**config.mk**
```make
export PLATFORM = ihp-sg13g2
export DESIGN_NAME = dvs_event_packetizer
export DESIGN_NICKNAME = d
export VERILOG_FILES = /design/src/rtl/dvs_event_packetizer.sv
export SDC_FILE = /design/constraint.sdc
export NUM_CORES = 1
export LEC_CHECK = 0
export ABC_AREA = 0
export BUFFER_PORTS_ARGS = -buffer_cell sg13g2_buf_1
export CORE_AREA = 20 20 169 172
export DETAILED_ROUTE_END_ITERATION = 12
export DIE_AREA = 0 0 189 192
export PLACE_DENSITY = 0.81
export SETUP_SLACK_MARGIN = 0.05
export SKIP_CTS_REPAIR_TIMING = 1
export SLEW_MARGIN = 20
export SYNTH_ARGS = -nofsm -noshare
export SYNTH_HDL_FRONTEND = slang
export SYNTH_SLANG_ARGS = --single-unit
```
**constraint.sdc**
```tcl
create_clock -name clk -period 2 [get_ports clk]
set_clock_uncertainty 0.15 [all_clocks]
set_input_delay 0.1 -clock clk [delete_from_list [all_inputs] [get_ports clk]]
set_output_delay 0.1 -clock clk [all_outputs]
set_load 0.005 [all_outputs]
```
**src/rtl/dvs_event_packetizer.sv**
```systemverilog
// DVS event packetizer: keeps a free-running microsecond timestamp, accepts
// pixel events, range-checks and stamps them, and serialises each accepted
// event into NUM_PKTS fixed-width RAVENS packets, most-significant word first.
// Optional delta mode replaces the absolute timestamp with the difference to
// the previously emitted event.
module dvs_event_packetizer #(
  parameter int DVS_WIDTH_PXLS        = 346,
  parameter int DVS_HEIGHT_PXLS       = 260,
  parameter int TIMESTAMP_US_BITS     = 48,
  parameter int CLK_PERIOD_US_DIVISOR = 1000,
  parameter int RAVENS_PKT_BITS       = 32,
  parameter int DELTA_MODE            = 0,
  localparam int X_BITS = $clog2(DVS_WIDTH_PXLS),
  localparam int Y_BITS = $clog2(DVS_HEIGHT_PXLS)
) (
  input  logic                         clk,
  input  logic                         rst_n,
  input  logic                         evt_valid,
  output logic                         evt_ready,
  input  logic [X_BITS-1:0]            evt_x,
  input  logic [Y_BITS-1:0]            evt_y,
  input  logic                         evt_pol,
  output logic                         pkt_valid,
  input  logic                         pkt_ready,
  output logic [RAVENS_PKT_BITS-1:0]   pkt_data,
  output logic                         pkt_last,
  output logic [TIMESTAMP_US_BITS-1:0] ts_us,
  output logic [15:0]                  drop_count
);

  localparam int EVENT_BITS = X_BITS + Y_BITS + 1 + TIMESTAMP_US_BITS;
  localparam int NUM_PKTS   = (EVENT_BITS + RAVENS_PKT_BITS - 1) / RAVENS_PKT_BITS;
  localparam int BUF_BITS   = NUM_PKTS * RAVENS_PKT_BITS;
  localparam int PS_BITS    = (CLK_PERIOD_US_DIVISOR > 1) ? $clog2(CLK_PERIOD_US_DIVISOR) : 1;
  localparam int IDX_BITS   = (NUM_PKTS > 1) ? $clog2(NUM_PKTS) : 1;

  localparam logic [PS_BITS-1:0]  PS_MAX   = PS_BITS'(CLK_PERIOD_US_DIVISOR - 1);
  localparam logic [IDX_BITS-1:0] IDX_LAST = IDX_BITS'(NUM_PKTS - 1);
  // Largest legal coordinates; W-1 always fits in clog2(W) bits.
  localparam logic [X_BITS-1:0]   X_MAX    = X_BITS'(DVS_WIDTH_PXLS - 1);
  localparam logic [Y_BITS-1:0]   Y_MAX    = Y_BITS'(DVS_HEIGHT_PXLS - 1);

  typedef enum logic {
    ST_IDLE = 1'b0,
    ST_SEND = 1'b1
  } state_t;

  state_t                       r_state;
  state_t                       w_state_next;
  logic [PS_BITS-1:0]           r_prescale;
  logic [TIMESTAMP_US_BITS-1:0] r_ts;
  logic [TIMESTAMP_US_BITS-1:0] r_last_ts;
  logic [15:0]                  r_drop_count;
  logic [BUF_BITS-1:0]          r_buf;
  logic [IDX_BITS-1:0]          r_idx;

  logic                         w_accept;
  logic                         w_in_range;
  logic                         w_load;
  logic                         w_drop;
  logic                         w_pkt_fire;
  logic                         w_at_last;
  logic [TIMESTAMP_US_BITS-1:0] w_ts_delta;
  logic [TIMESTAMP_US_BITS-1:0] w_ts_field;
  logic [EVENT_BITS-1:0]        w_event;
  logic [BUF_BITS-1:0]          w_buf_load;
  logic [IDX_BITS-1:0]          w_word_sel;
  logic [RAVENS_PKT_BITS-1:0]   w_words [NUM_PKTS];

  assign w_accept   = evt_valid & evt_ready;
  assign w_in_range = (evt_x <= X_MAX) && (evt_y <= Y_MAX);
  assign w_load     = w_accept & w_in_range;
  assign w_drop     = w_accept & ~w_in_range;
  assign w_pkt_fire = pkt_valid & pkt_ready;
  assign w_at_last  = (r_idx == IDX_LAST);

  // The stamp is the registered timestamp of the handshake cycle, so an event
  // taken on a prescaler wrap carries the pre-increment value.
  assign w_ts_delta = r_ts - r_last_ts;
  assign w_ts_field = (DELTA_MODE != 0) ? w_ts_delta : r_ts;
  assign w_event    = {evt_x, evt_y, evt_pol, w_ts_field};
  assign w_buf_load = BUF_BITS'(w_event);

  // Packet k is word NUM_PKTS-1-k of the buffer, so the top word leaves first.
  assign w_word_sel = IDX_LAST - r_idx;

  generate
    for (genvar gi = 0; gi < NUM_PKTS; gi++) begin : g_words
      assign w_words[gi] = r_buf[gi*RAVENS_PKT_BITS +: RAVENS_PKT_BITS];
    end
  endgenerate

  assign ts_us      = r_ts;
  assign drop_count = r_drop_count;

  // Prescaler and microsecond timestamp; ts wraps naturally at its width.
  always_ff @(posedge clk or negedge rst_n) begin
    if (!rst_n) begin
      r_prescale <= '0;
      r_ts       <= '0;
    end else if (r_prescale == PS_MAX) begin
      r_prescale <= '0;
      r_ts       <= r_ts + 1'b1;
    end else begin
      r_prescale <= r_prescale + 1'b1;
    end
  end

  // Saturating count of events rejected by the range check.
  always_ff @(posedge clk or negedge rst_n) begin
    if (!rst_n) begin
      r_drop_count <= '0;
    end else if (w_drop && (r_drop_count != 16'hFFFF)) begin
      r_drop_count <= r_drop_count + 16'd1;
    end
  end

  // Event buffer, packet index and last-emitted timestamp.
  always_ff @(posedge clk or negedge rst_n) begin
    if (!rst_n) begin
      r_buf     <= '0;
      r_idx     <= '0;
      r_last_ts <= '0;
    end else if (w_load) begin
      r_buf     <= w_buf_load;
      r_idx     <= '0;
      r_last_ts <= r_ts;
    end else if (w_pkt_fire && !w_at_last) begin
      r_idx <= r_idx + 1'b1;
    end
  end

  // State register.
  always_ff @(posedge clk or negedge rst_n) begin
    if (!rst_n) begin
      r_state <= ST_IDLE;
    end else begin
      r_state <= w_state_next;
    end
  end

  // Next state: a reload on the final packet keeps SEND with no bubble.
  always_comb begin
    w_state_next = r_state;
    case (r_state)
      ST_IDLE: begin
        if (w_load) begin
          w_state_next = ST_SEND;
        end
      end
      ST_SEND: begin
        if (w_pkt_fire && w_at_last) begin
          w_state_next = w_load ? ST_SEND : ST_IDLE;
        end
      end
      default: w_state_next = ST_IDLE;
    endcase
  end

  // Outputs: data is driven straight from the buffer, so it is stable under stall.
  always_comb begin
    evt_ready = 1'b0;
    pkt_valid = 1'b0;
    pkt_last  = 1'b0;
    pkt_data  = '0;
    case (r_state)
      ST_IDLE: begin
        evt_ready = 1'b1;
      end
      ST_SEND: begin
        pkt_valid = 1'b1;
        pkt_last  = w_at_last;
        pkt_data  = w_words[w_word_sel];
        evt_ready = w_at_last & pkt_ready;
      end
      default: begin
        evt_ready = 1'b0;
      end
    endcase
  end

endmodule

```
==> qor.yml <==
global_route:
  grt_start_max_net_pins: 17
  grt_pass1_vias: 5253
  grt_util_all_layers: 0.0891
  grt_remaining_overflow: 0
  antenna_found_initial: 0
  grt_first_pass_wirelength_um: 37100
synth:
  syn-cell-area_um2: 12200
  synth_cell_types: 31
  synth_largest_area_cell: "dfrbpq_1"
  ys_ff_latch: 144
  avgSynthCellArea_um2: 20.6
  postSynthNetCount: 614
  synth-warning-count: 1
  yosys.area.top_type_share: 0.578
  synth_ff_type: "dfrbpq_1"
  post_synth_most_frequent_cells: "dfrbpq_1, mux2_1, xnor2_1"
  synth_seq_area_share: 0.578
  synthCells: 591
  synth_top_area_cells: "dfrbpq_1, mux2_1, xnor2_1"
  post-synth-top-count-cell: "dfrbpq_1"
drt:
  metal4_length_um: 560
  via_count: 5165
  drt_pass1_iterations: 4
  drtIter0Drc: 266
  detail_route.vias_per_cell: 6.21
  antenna_left: 0
  post_drt_wl_per_cell_um: 29.1
  aggregate_routed_wire_length_um: 24200
  drt-metal2-wl_um: 13600
  drc: 0
  dr_wl_metal3_um: 10100
timing:
  hold_viol: 0
  number_of_max_fanout_violations_in_the_final_report: 1
  finalMaxSlewViolations: 0
  post-route-min-period_ps: 1810
  fmax_mhz: 552
  rsz_0062_raised_after_global_routing: "no"
  max_slew_margin: 0.835
  total_setup_violations_reported_at_the_end_of_the_flow: 0
  worst_slew_pin_slew_ps: 413
  worst_slack_ps: 187
  layout_worst_path_cycle_share: 0.907
placement:
  placed_cells: 741
  dp_slack_ps: 169
  placement.io_buffers: 121
  gp_congestion: 0.538
  hpwlAfterDp_um: 17800
power:
  vdd_ir_drop_max_mv: 6.32
  static-leakage-power_nw: 544
  power-per-cell-area_nw_per_um2: 574
critical_path:
  critical_path_class: "flip-flop to primary output"
  setup.reg_to_reg.worst_slack_ps: 250
  path_common_cell: "buf_1"
  worst-path-max-fanout: 7
  crit_path_cell_chain: "buf_1 -> nor2_1 -> o21ai_1 -> buf_2 -> buf_1 -> nor2_1 -> buf_1"
  worst-endpoint-arrival_ps: 1560
  critical_path.endpoint_type: "primary output"
  endpoint_of_the_most_critical_register_to_register_path: "ts_us[36]$_DFFE_PN0P_"
  crit_path_start_kind: "flip-flop"
  reg2regPathDepth: 6
  critPathSlowestCell: "dfrbpq_1"
  timing.critical_path.from: "r_idx[0]$_DFFE_PN0P_"
  rr_startpoint: "r_prescale[0]$_DFF_PN0_"
  critPathRequiredTime_ps: 1750
  cp_slowest_stage_delay_ps: 230
  cp-endpoint: "pkt_data[15]"
cts:
  clock_tree.buffer_depth: 3
  cts_inserted_buffers: 49
  worstSkewPairLatency_ps: 370
  cts.htree.levels: 5
  tritoncts: "built"
  path_clk_slew_ps: 30
  cts_sinks: 144
  clk_root_buffer_cell: "buf_8"
floorplanning:
  die_y_extent_um: 192
  coreArea_um2: 21900
  die_area_um2: 36300
  tapcell.inserted: 0
  site_rows: 39
  io_pins: 122
  start_util: 0.556
  dieWidth_um: 189
final_layout:
  postLayoutCoreUtil: 0.692
  finish.cell_count_without_fillers: 832
  seq_area_um2: 7050
  design.final.nets: 841
  area.growth.synth_to_final_pct: 24.4
  antenna-diode-count: 0
  final_layout_size_suffix_gt1_frac: 0.0757
  multiInputGateArea_um2: 4680
  fillerInstances: 938
outcome:
  outcome: "finished, violations left"
  failed_checks: "fanout limit"
run:
  maxCapViolCount: 0
hold_path:
  worst_hold_path_type: "primary input to flip-flop"
[flip-flops by register name, indices dropped and copies added (netlist names)]
register    flops
r_buf          67
r_state         1
r_idx           2
drop_count     16
r_prescale     10
ts_us          48
[worst max-delay path, delay by kind of cell (launching register included)]
| family | cells | cell delay, ps |
|---|---|---|
| buf+inv | 4 | 630 |
| compound gates | 1 | 130 |
| simple gates | 2 | 200 |
| flops | 1 | 230 |
[layout by cell type (no fill, tap or decap)]
cell and count:
nor2b_1 34, buf_1 176, and2_1 8, nor3_1 12, nand2_1 33, and3_1 7
buf_8 34, or4_1 3, nand3_1 29, a21oi_1 35, a21oi_2 1, nor2_2 1
nor4_1 6, dfrbpq_1 144, and4_1 5, mux2_1 72, xnor2_1 55, nand3b_1 1
inv_1 30, nand4_1 21, a22oi_1 3, buf_2 7, a21o_1 3, xor2_1 14
or2_1 3, buf_16 16, nand2b_1 2, o21ai_1 4, dlygate4sd3_1 23, and4_2 1
nor2_1 46, nor4_2 1, buf_4 2
[report_power, final]
part / total [W] / switching (W) / internal (W)
Sequential: 0.00439 / 0.000130 / 0.00426
Combinational: 0.000886 / 0.000461 / 0.000426
Clock: 0.00343 / 0.00104 / 0.00239
Total: 0.00871 / 0.00163 / 0.00708
[logic make-up after synthesis]
family / count (synthesis) / synth area share
and+or+nand+nor: 213 / 0.158
DFF: 144 / 0.578
muxes: 72 / 0.107
xor gates and xnor gates: 69 / 0.0821
buffers and inverters: 47 / 0.0378
AOI/OAI and AO/OA: 46 / 0.0360
[stage by stage]
stage | hold WS [ps] | power, W | cell area [µm²] | setup TNS [ps]
after floorplan | 47.0 | 0.00493 | 12200 | 0
after global placement | 125 | 0.00522 | 13200 | 0
after detailed placement | 130 | 0.00525 | 13200 | 0
after CTS | -245 | 0.00868 | 14800 | -1440
after global routing | 124 | 0.00898 | 15200 | 0
final | 139 | 0.00871 | 15200 | 0
[per-layer routing]
layer,track usage,vias to the layer above,share of wire
Metal5,0,-,0
Metal4,0.00237,0,0.023
Metal3,0.131,129,0.42
Metal2,0.236,2414,0.56
Metal1,-,2622,-
[area by class of cell]
type | instances | share of cell area
Sequential cell | 144 | 0.465
Clock buffer | 49 | 0.0992
Timing Repair Buffer | 209 | 0.117
Inverter | 14 | 0.00502
Multi-Input combinational cell | 400 | 0.308
Clock inverter | 16 | 0.00574
[worst min path at each step]
stage / start / to / slack, ps / depth (start not counted)
final: evt_y[1] / r_buf[50]$_DFFE_PN0P_ / 140 / 3
after floorplan: rst_n / drop_count[0]$_DFFE_PN0P_ / 50 / 0
after CTS: evt_y[1] / r_buf[50]$_DFFE_PN0P_ / -250 / 2
after global placement: drop_count[7]$_DFFE_PN0P_ / drop_count[7]$_DFFE_PN0P_ / 130 / 1
after detailed placement: drop_count[7]$_DFFE_PN0P_ / drop_count[7]$_DFFE_PN0P_ / 130 / 1
after global routing: evt_x[0] / r_buf[58]$_DFFE_PN0P_ / 120 / 3
Note: power is estimated with default switching activity, not from simulation.
